[src/rtl/radix4_seq_mult.sv]
// Sequential radix-4 shift-add multiplier: retires two multiplier bits per clock,
// advancing the multiplicand through a 2-bit left-shift stage each iteration.

module radix4_shl2 #(
  parameter int W = 8
) (
  input  logic [W-1:0] din,
  output logic [W-1:0] dout
);
  assign dout = {din[W-3:0], 2'b00};
endmodule

module radix4_seq_mult #(
  parameter int WIDTH = 4
) (
  input  logic               clk,
  input  logic               rst_n,
  input  logic               start,
  input  logic [WIDTH-1:0]   a,
  input  logic [WIDTH-1:0]   b,
  output logic               busy,
  output logic               done,
  output logic [2*WIDTH-1:0] product
);
  localparam int STEPS = WIDTH / 2;
  localparam int PW    = 2 * WIDTH;
  localparam int CW    = (STEPS > 1) ? $clog2(STEPS) : 1;

  typedef enum logic [1:0] {IDLE, CALC, DONE} state_t;

  state_t            state, state_nxt;
  logic [PW-1:0]     mcand, mcand_shl, pp, acc, acc_nxt;
  logic [WIDTH-1:0]  mplier;
  logic [CW-1:0]     count;
  logic              last, accept;

  radix4_shl2 #(.W(PW)) u_shl2 (.din(mcand), .dout(mcand_shl));

  assign last   = (count == CW'(STEPS - 1));
  assign accept = (state == IDLE) && start;

  always_ff @(posedge clk or negedge rst_n) begin
    if (!rst_n) state <= IDLE;
    else        state <= state_nxt;
  end

  always_comb begin
    state_nxt = state;
    case (state)
      IDLE:    if (start) state_nxt = CALC;
      CALC:    if (last)  state_nxt = DONE;
      DONE:    state_nxt = IDLE;
      default: state_nxt = IDLE;
    endcase
  end

  // Partial product for the current radix-4 digit; 3x is built as 1x + 2x.
  always_comb begin
    pp = '0;
    case (mplier[1:0])
      2'd0: pp = '0;
      2'd1: pp = mcand;
      2'd2: pp = mcand << 1;
      2'd3: pp = mcand + (mcand << 1);
      default: pp = '0;
    endcase
    acc_nxt = acc + pp;
  end

  always_ff @(posedge clk or negedge rst_n) begin
    if (!rst_n) begin
      mcand   <= '0;
      mplier  <= '0;
      acc     <= '0;
      count   <= '0;
      busy    <= 1'b0;
      done    <= 1'b0;
      product <= '0;
    end else begin
      done <= (state == CALC) && last;
      if (accept) begin
        mcand  <= {{WIDTH{1'b0}}, a};
        mplier <= b;
        acc    <= '0;
        count  <= '0;
        busy   <= 1'b1;
      end else if (state == CALC) begin
        acc    <= acc_nxt;
        mcand  <= mcand_shl;
        mplier <= mplier >> 2;
        count  <= count + CW'(1);
        // Fixed iteration count: no early exit on leading-zero multipliers.
        if (last) begin
          product <= acc_nxt;
          busy    <= 1'b0;
        end
      end
    end
  end
endmodule

[config.mk]
export PLATFORM = asap7
export DESIGN_NAME = radix4_seq_mult
export DESIGN_NICKNAME = d
export VERILOG_FILES = /design/src/rtl/radix4_seq_mult.sv
export SDC_FILE = /design/constraint.sdc
export NUM_CORES = 1
export LEC_CHECK = 0
export ABC_AREA = 1
export ABC_CLOCK_PERIOD_IN_PS = 310
export BUFFER_PORTS_ARGS = -buffer_cell BUFx2_ASAP7_75t_R
export CORE_MARGIN = 1
export CORE_UTILIZATION = 57
export CORNER = BC
export CTS_BUF_LIST = BUFx4_ASAP7_75t_R
export CTS_CLUSTER_SIZE = 30
export DETAILED_ROUTE_END_ITERATION = 7
export PLACE_DENSITY = 0.79
export SYNTH_ARGS = -nofsm -noshare
export SYNTH_HDL_FRONTEND = slang
export SYNTH_HIERARCHICAL = 1
export SYNTH_MINIMUM_KEEP_SIZE = 0
export SYNTH_SLANG_ARGS = --single-unit
[constraint.sdc]
# times in ps, capacitances in fF
create_clock -name clk -period 310 [get_ports clk]
set_input_delay 62 -clock clk [delete_from_list [all_inputs] [get_ports clk]]
set_output_delay 62 -clock clk [all_outputs]
set_load 1 [all_outputs]
==> results of run 1 <==
-- synth_stat cells --
library cell	number
XOR2x1	2
XNOR2x2	3
INVx1	45
BUFx2	16
NAND2x2	1
INVx2	4
AO221x1	6
NOR3x1	1
NAND3x1	2
AND3x1	15
DFFASRHQNx1	33
TIEHIx1	1
AO32x1	11
OA211x2	1
BUFx3	2
TIELOx1	1
OAI21x1	16
AOI21x1	11
AO21x1	11
AOI22x1	1
INVx3	2
FAx1	5
INVx5	1
XOR2x2	5
BUFx6f	1
AND2x2	3
NAND2x1	10
NOR2x1	15
AO22x1	5
OA21x2	5
-- worst max path at each step --
stage                              start  slack [ps]                      to
detailed placement  mcand[0]$_DFFE_PN0P_           5  product[7]$_DFFE_PN0P_
finish              mcand[0]$_DFFE_PN0P_           3  product[7]$_DFFE_PN0P_
global placement    mcand[0]$_DFFE_PN0P_           8  product[7]$_DFFE_PN0P_
CTS                 mcand[0]$_DFFE_PN0P_           2  product[7]$_DFFE_PN0P_
floorplan           mcand[2]$_DFFE_PN0P_          10      acc[7]$_DFFE_PN0P_
global route        mcand[0]$_DFFE_PN0P_         -12  product[7]$_DFFE_PN0P_
-- cells by family after synthesis --
logic type,share of synthesized area [%]
adders and majority gates,3.26
DFF,40.0
AOI/OAI and AO/OA,24.6
buffers and inverters,12.6
other,0.280
and+or+nand+nor,14.0
xor gates and xnor gates,5.22
-- cell type report --
cell class | instances | share of cell area (%)
tie | 35 | 4.29
multi-input combinational | 129 | 41.3
timing repair buffer | 28 | 6.05
clock buffer | 5 | 1.43
clock inverter | 3 | 0.572
tap | 54 | 4.41
sequential | 33 | 35.1
inverter | 52 | 6.87
-- stage by stage --
| step | cells | total power [mW] | setup WS, ps | utilization, % | setup TNS, ps |
|---|---|---|---|---|---|
| after floorplan | 268 | 0.918 | 10.1 | - | 0 |
| after global placement | 331 | 0.977 | 7.86 | 65.3 | 0 |
| after detailed placement | 331 | 0.987 | 5.34 | 65.3 | 0 |
| after CTS | 339 | 1.09 | 2.03 | 66.6 | 0 |
| after global routing | 339 | 1.13 | -11.8 | 66.6 | -37.9 |
| final | 339 | 1.08 | 2.99 | 66.6 | 0 |
-- flip-flops by register name, indices dropped and copies added, names as in the netlist --
name,cells
acc,8
mcand,8
product,8
mplier,4
state,2
busy,1
count,1
done,1
-- worst register-to-register path, stage delays in order, from the launching register on --
cell and delay, ps:
DFFASRHQNx1 58, NOR2x1 14, XNOR2x2 29, FAx1 17
INVx1 12, FAx1 23, FAx1 19, INVx1 14
FAx1 26, AND2x2 24, OAI21x1 12, INVx1 9
OAI21x1 11, OAI21x1 13, NAND2x2 12, AOI21x1 7
-- layer usage --
layer,wire (um),GRT usage (%),share of wire [%],vias to the layer above
M1,-,-,-,808
M2,172,16.3,34,1155
M3,279,17.6,55,124
M4,45,2.56,8.8,20
M5,13,2.14,2.5,0
M6,0,0,0,0
M7,0,0,0,-
-- power by group through the flow --
stage	Sequential (mW)	Clock, mW	Combinational (mW)
global route	0.309	0.106	0.713
CTS	0.305	0.102	0.679
detailed placement	0.309	0	0.677
floorplan	0.295	0	0.623
global placement	0.307	0	0.670
finish	0.304	0.102	0.677
==> impl_metrics.py, run 1 <==
metrics = {
    "synthesis": {
        "synth.top_cell.area_share_pct": 40.0,
        "yosys_warnings": 33,
        "ys_seq_area_share_pct": 40.0,
        "synth.distinct_cells": 30,
        "syn_inst": 235,
        "netlist_area_um2": 31.3,
        "synth.area.top_cells": "DFFASRHQNx1, INVx1, OAI21x1",
        "avgSynthCellArea_um2": 0.133,
        "yosys.area.top_type": "DFFASRHQNx1",
        "ys_ff_latch": 33,
    },
    "drt": {
        "routed_wl_um": 510,
        "ant_nets": 0,
        "wl_per_cell_um": 1.50,
        "dr_total_vias": 2107,
        "via_per_inst": 6.22,
        "drc_errors": 0,
        "first_pass_iters": 4,
        "initialDrtViolationCount": 35,
    },
    "global_routing": {
        "first_global_vias": 2067,
        "grt_usage_pct": 8.00,
        "overflow": 0,
        "grt_pass1_wl_um": 906,
        "grt_max_degree": 34,
    },
    "timing": {
        "hold_violations": 0,
        "setup_viol": 0,
        "fmax_mhz": 3260,
        "fin_worst_skew_ps": 2.22,
        "timing.final.crit_share_pct": 99.0,
        "finalCriticalPeriod_ps": 307,
        "max_slew.worst_pin.slew_ps": 113,
        "rsz0062_at_grt": "true",
        "final-max-slew-violation-count": 0,
        "holdWs_ps": 32.0,
        "relSlewSlack_pct": 64.6,
    },
    "clocking": {
        "numCtsBuffers": 5,
        "cts_sinks": 33,
        "insertion_delay_ps": 41,
        "cts_resized": 0,
        "htreeDepth": 2,
        "clk_pin_slew_ps": 16,
        "clk_path_buf_depth": 2,
        "cts_hold_buf": 0,
        "cts_tree": "built",
        "cts_setup_buffers": 0,
        "clockRootBuffer": "BUFx4",
    },
    "critical_path": {
        "r2r_end": "product[7]$_DFFE_PN0P_",
        "path_cells": "NOR2x1, XNOR2x2, FAx1, INVx1, FAx1, FAx1, INVx1, FAx1, AND2x2, OAI21x1, INVx1, OAI21x1, OAI21x1, NAND2x2, AOI21x1",
        "startpoint_type": "flop",
        "crit_path_frequent_cell": "FAx1",
        "max_stage_delay_ps": 58,
        "cpMaxStageDelayCell": "DFFASRHQNx1",
        "cp_top_family": "adder cells",
        "endpoint_kind": "flop",
        "critPathRequiredTime_ps": 345,
        "worst-path-max-fanout": 5,
        "crit_buf_inv": 3,
        "crit_type": "reg -> reg",
        "cp_num_cells": 15,
        "reg2reg_depth": 15,
        "arrival_ps": 342,
        "reg2reg_slack_ps": 3,
        "r2r-start": "mcand[0]$_DFFE_PN0P_",
    },
    "floorplanning": {
        "die_w_um": 9.41,
        "rows": 27,
        "core_region_area_um2": 53.5,
        "die_area_um2": 88.5,
        "start_util_pct": 58.4,
        "die_h_um": 9.41,
        "boundaryPins": 21,
    },
    "finish": {
        "area_growth_pct": 14.1,
        "layout-drive-gt1-share_pct": 21.4,
        "multiInputGateArea_um2": 14.7,
        "final_nets": 300,
        "design_area_um2": 35.7,
        "layout_common_cells": "INVx1, DFFASRHQNx1, TIEHIx1",
        "final_common_cell": "INVx1",
        "nFillCells": 308,
        "regArea_um2": 12.5,
        "diodes": 0,
    },
    "power_and_ir_drop": {
        "seq_power_share_pct": 28.1,
        "pwr-share-clk_pct": 9.4,
        "ir_worst_vdd_mv": 6.20,
        "p_leak_nw": 16.6,
        "p_int_mw": 0.582,
        "p_comb_share_pct": 62.5,
        "p_sw_share_pct": 46.3,
        "netSwitchingPower_mw": 0.502,
        "p_per_area_mw_per_mm2": 30400,
    },
    "place": {
        "dpl_cell_area_um2": 35.0,
        "port_buffers": 20,
        "place_hpwl_um": 396,
        "gp_congestion": 0.527,
    },
    "status": {
        "status": "completed",
    },
    "run": {
        "cap_violations": 0,
    },
    "min_path": {
        "min-delay-start": "b[0]",
        "hold_end": "mplier[0]$_DFFE_PN0P_",
        "worstHoldPathCells": 2,
        "hold_class": "in -> reg",
    },
}
Power figures use the tool's default switching activity.
==> inputs of run 2 (changes only) <==
--- a/config.mk
+++ b/config.mk
@@ -6,12 +6,11 @@
 export NUM_CORES = 1
 export LEC_CHECK = 0
 export ABC_AREA = 1
-export ABC_CLOCK_PERIOD_IN_PS = 310
+export ABC_CLOCK_PERIOD_IN_PS = 290
 export BUFFER_PORTS_ARGS = -buffer_cell BUFx2_ASAP7_75t_R
 export CORE_MARGIN = 1
 export CORE_UTILIZATION = 57
 export CORNER = BC
-export CTS_BUF_LIST = BUFx4_ASAP7_75t_R
 export CTS_CLUSTER_SIZE = 30
 export DETAILED_ROUTE_END_ITERATION = 7
 export PLACE_DENSITY = 0.79
==> constraint.sdc (replaced) <==
# times in ps, capacitances in fF
create_clock -name clk -period 290 [get_ports clk]
set_input_delay 58 -clock clk [delete_from_list [all_inputs] [get_ports clk]]
set_output_delay 58 -clock clk [all_outputs]
set_load 1 [all_outputs]
==> impl_metrics.py, run 2 (synthesized netlist as in run 1, its figures left out) <==
metrics = {
    "drt": {
        "wl_m4_um": 50,
        "topRoutingLayerUsed": "M5",
        "routed_wl_um": 500,
        "ant_nets": 0,
        "initialDrtViolationCount": 18,
        "drc_errors": 0,
        "dr_total_vias": 2187,
        "routed-wl-m3_um": 262,
        "via_per_inst": 6.13,
        "wl_per_cell_um": 1.40,
        "first_pass_iters": 2,
        "drt-m2-wl_um": 172,
    },
    "global_routing": {
        "overflow": 0,
        "first_global_vias": 2132,
        "grt_pass1_wl_um": 878,
        "grt_max_degree": 34,
        "grt_usage_pct": 7.72,
    },
    "finish": {
        "stdcell_count": 357,
        "layout_common_cells": "INVx1, DFFASRHQNx1, TIEHIx1",
        "layout-drive-gt1-share_pct": 27.1,
        "design_area_um2": 37.4,
        "final_common_cell": "INVx1",
        "fin_util_pct": 69.8,
        "top_regs": "acc: 8 flops, mcand: 8 flops, product: 8 flops",
        "area_growth_pct": 19.4,
        "final_nets": 318,
        "diodes": 0,
    },
    "timing": {
        "setup_viol": 6,
        "holdWs_ps": 30.6,
        "max_slew.worst_pin.slew_ps": 107,
        "setup_slack_ps": -12.7,
        "hold_violations": 0,
        "relSlewSlack_pct": 66.6,
        "fin_worst_skew_ps": 2.81,
        "finalCriticalPeriod_ps": 303,
        "final-max-slew-violation-count": 0,
        "fmax_mhz": 3300,
        "rsz0062_at_grt": "true",
        "tns_ps": -59.8,
        "timing.final.crit_share_pct": 104,
    },
    "power_and_ir_drop": {
        "p_leak_nw": 18.1,
        "power.total_mw": 1.22,
        "p_per_area_mw_per_mm2": 32800,
        "ir_worst_vdd_mv": 6.04,
    },
    "clocking": {
        "cts_sinks": 33,
        "numCtsBuffers": 5,
        "clk_path_buf_depth": 2,
        "insertion_delay_ps": 38,
        "cts_hold_buf": 0,
        "htreeDepth": 2,
        "clockRootBuffer": "BUFx2",
        "cts_tree": "built",
        "clk_pin_slew_ps": 23,
    },
    "min_path": {
        "hold_class": "in -> reg",
    },
    "status": {
        "status": "complete, but fails checks",
        "violations": "setup timing",
    },
    "critical_path": {
        "worst-path-max-fanout": 3,
        "startpoint_type": "flop",
        "arrival_ps": 328,
        "endpoint_kind": "flop",
        "reg2reg_slack_ps": -13,
        "cp_top_family": "compound AO/OA/AOI/OAI gates",
        "cpMaxStageDelayCell": "DFFASRHQNx1",
        "crit_buf_inv": 4,
        "critPathRequiredTime_ps": 315,
        "max_stage_delay_ps": 52,
        "crit_type": "reg -> reg",
        "path_cells": "BUFx3, AOI21x1, NAND2x1, AND2x2, OA21x2, AO221x1, FAx1, INVx1, FAx1, NOR2x1, INVx1, OAI21x1, INVx1, OAI21x1, OAI21x1, NAND2x2, AOI21x1",
    },
    "floorplanning": {
        "die_w_um": 9.41,
        "rows": 27,
        "die_area_um2": 88.5,
        "die_h_um": 9.41,
        "start_util_pct": 58.4,
        "core_region_area_um2": 53.5,
        "boundaryPins": 21,
    },
    "place": {
        "dp.cells": 344,
        "place_hpwl_um": 377,
        "gp_congestion": 0.515,
        "dpl_cell_area_um2": 36.1,
        "port_buffers": 20,
        "dp_slack_ps": -11.4,
    },
    "run": {
        "cap_violations": 0,
    },
}
run 2: changes by cell type in the layout (fill, tap and decap cells not counted), sizes merged:
cell  before  now
BUF       33   53
INV       55   53
run 2: worst paths after layout:
path,endpoint,start,cells past startpoint
min,mplier[0]$_DFFE_PN0P_,b[0],2
max in group asynchronous,mcand[0]$_DFFE_PN0P_,rst_n,1
min in group asynchronous,product[6]$_DFFE_PN0P_,rst_n,1
max reg2reg,product[7]$_DFFE_PN0P_,mcand[1]$_DFFE_PN0P_,17
min reg2reg,product[6]$_DFFE_PN0P_,product[6]$_DFFE_PN0P_,1
max,product[7]$_DFFE_PN0P_,mcand[1]$_DFFE_PN0P_,17
run 2: layer usage:
layer	track usage, %	up-vias
M4	2.38	17
M7	0	-
M1	-	843
M2	15.8	1205
M5	2.24	0
M3	16.9	122
M6	0	0
run 2: area by class of cell:
class,count,area [um^2]
fill,295,16.2
multi-input combinational,129,14.9
sequential,33,12.5
timing repair buffer,46,3.73
inverter,52,2.45
tap,54,1.57
tie,35,1.53
clock buffer,7,0.612
clock inverter,1,0.0729
run 2: where the power goes:
| group | total, mW | internal (mW) | switching [mW] |
|---|---|---|---|
| clock | 0.104 | 0.0449 | 0.0589 |
| combinational | 0.804 | 0.371 | 0.433 |
| sequential | 0.317 | 0.263 | 0.0542 |
| total | 1.22 | 0.679 | 0.546 |
run 2: repair_timing:
action	4_1_cts	5_1_grt
resized for setup	2	1
pin swaps	9	9
setup endpoints to repair	6	6
setup buffers	3	2
==> inputs of run 3 (changes only) <==
--- a/config.mk
+++ b/config.mk
@@ -14,6 +14,7 @@
 export CTS_CLUSTER_SIZE = 30
 export DETAILED_ROUTE_END_ITERATION = 7
 export PLACE_DENSITY = 0.79
+export SETUP_SLACK_MARGIN = 15.0
 export SYNTH_ARGS = -nofsm -noshare
 export SYNTH_HDL_FRONTEND = slang
 export SYNTH_HIERARCHICAL = 1
==> impl_metrics.py, run 3 (synthesized netlist as in run 1, its figures left out) <==
metrics = {
    "finish": {
        "final_nets": 312,
        "diodes": 0,
        "area_growth_pct": 18.3,
        "design_area_um2": 37.0,
        "stdcell_count": 351,
        "top_regs": "acc: 8 flops, mcand: 8 flops, product: 8 flops",
        "layout_common_cells": "INVx1, DFFASRHQNx1, TIEHIx1",
        "fin_util_pct": 69.1,
        "final_common_cell": "INVx1",
        "layout-drive-gt1-share_pct": 24.9,
    },
    "place": {
        "gp_congestion": 0.513,
        "place_hpwl_um": 393,
        "dp_slack_ps": -11.8,
        "dpl_cell_area_um2": 36.0,
        "dp.cells": 342,
        "port_buffers": 20,
    },
    "critical_path": {
        "cpMaxStageDelayCell": "DFFASRHQNx1",
        "arrival_ps": 327,
        "crit_type": "reg -> reg",
        "endpoint_kind": "flop",
        "crit_path_frequent_cell": "OAI21x1",
        "r2r-start": "mcand[0]$_DFFE_PN0P_",
        "cp-startpoint": "mcand[0]$_DFFE_PN0P_",
        "startpoint_type": "flop",
        "max_stage_delay_ps": 57,
        "path_cells": "BUFx3, OA211x2, XOR2x2, FAx1, FAx1, INVx1, FAx1, NOR2x1, INVx1, OAI21x1, INVx1, OAI21x1, OAI21x1, NAND2x2, OAI21x1",
        "worst-path-max-fanout": 4,
        "critPathRequiredTime_ps": 315,
    },
    "timing": {
        "relSlewSlack_pct": 65.4,
        "setup_slack_ps": -11.8,
        "setup_viol": 6,
        "final-max-slew-violation-count": 0,
        "finalCriticalPeriod_ps": 302,
        "hold_violations": 0,
        "holdWs_ps": 29.3,
        "rsz0062_at_grt": "true",
        "fmax_mhz": 3310,
        "timing.final.crit_share_pct": 104,
        "max_slew.worst_pin.slew_ps": 111,
        "fin_worst_skew_ps": 3.67,
    },
    "clocking": {
        "numCtsBuffers": 5,
        "clk_path_buf_depth": 2,
        "cts_sinks": 33,
        "clk_pin_slew_ps": 26,
        "htreeDepth": 2,
        "clockRootBuffer": "BUFx2",
        "insertion_delay_ps": 39,
        "cts_tree": "built",
    },
    "drt": {
        "ant_nets": 0,
        "initialDrtViolationCount": 27,
        "drc_errors": 0,
        "first_pass_iters": 3,
        "routed_wl_um": 509,
        "wl_per_cell_um": 1.45,
        "dr_total_vias": 2178,
        "via_per_inst": 6.21,
    },
    "global_routing": {
        "grt_max_degree": 34,
        "first_global_vias": 2147,
        "overflow": 0,
        "grt_pass1_wl_um": 887,
        "grt_usage_pct": 7.83,
    },
    "power_and_ir_drop": {
        "p_per_area_mw_per_mm2": 33300,
        "ir_worst_vdd_mv": 5.49,
        "p_leak_nw": 17.8,
    },
    "floorplanning": {
        "core_region_area_um2": 53.5,
        "boundaryPins": 21,
        "die_w_um": 9.41,
        "rows": 27,
        "die_area_um2": 88.5,
        "die_h_um": 9.41,
        "start_util_pct": 58.4,
    },
    "status": {
        "status": "complete, but fails checks",
        "violations": "setup timing",
    },
    "min_path": {
        "hold_class": "in -> reg",
        "min-delay-start": "b[2]",
    },
    "run": {
        "cap_violations": 0,
    },
}
## run 3: changes by cell type in the layout (fill, tap and decap cells not counted), sizes merged
| cell | before | now |
|---|---|---|
| BUF | 53 | 47 |
## run 3: final cells by class
cell class                      count  area, um^2
Fill cell                         292        16.5
Multi-Input combinational cell    129        14.8
Sequential cell                    33        12.5
Timing Repair Buffer               40        3.27
Inverter                           52        2.45
Tap cell                           54        1.57
Tie cell                           35        1.53
Clock buffer                        7       0.831
Clock inverter                      1      0.0875
## run 3: critical path: cells and delay by family (launching register included)
family	cells	cell delay [ps]
DFF	1	57
and+or+nand+nor	2	21
buffers and inverters	4	53
adders and majority gates	3	69
AOI/OAI and AO/OA	5	61
xor gates and xnor gates	1	27
## run 3: where the power goes
part	switching [mW]	internal [mW]	total, mW
Sequential	0.0580	0.263	0.321
Combinational	0.423	0.355	0.778
Clock	0.0627	0.0719	0.135
## run 3: timing repair
item,4_1_cts,5_1_grt
gates resized for setup,1,0
pin swaps,1,2
setup endpoints to repair,7,8
cloned,0,0
hold buffers,0,0
setup buffers,1,0
## run 3: final timing paths
kind	endpoint	depth (start not counted)	slack, ps
setup / recovery	acc[7]$_DFFE_PN0P_	15	-12
hold / removal	mplier[2]$_DFFE_PN0P_	2	29
setup reg to reg	acc[7]$_DFFE_PN0P_	15	-12
hold reg to reg	product[6]$_DFFE_PN0P_	1	39
max in group asynchronous	mcand[3]$_DFFE_PN0P_	1	230
min in group asynchronous	acc[6]$_DFFE_PN0P_	1	33
## run 3: per-stage QoR
step                setup TNS [ps]  power, mW
floorplan                    -31.8      0.981
finish                       -56.6       1.23
detailed placement           -45.8       1.10
global placement             -29.6       1.09
CTS                          -58.0       1.24
global route                  -129       1.28
## run 3: metal layers
layer	GRT usage (%)	vias up	wire, um
M1	-	831	-
M3	17.4	133	273
M4	2.75	17	40
M2	15.8	1197	182
M6	0	0	0
M5	1.95	0	12
M7	0	-	0
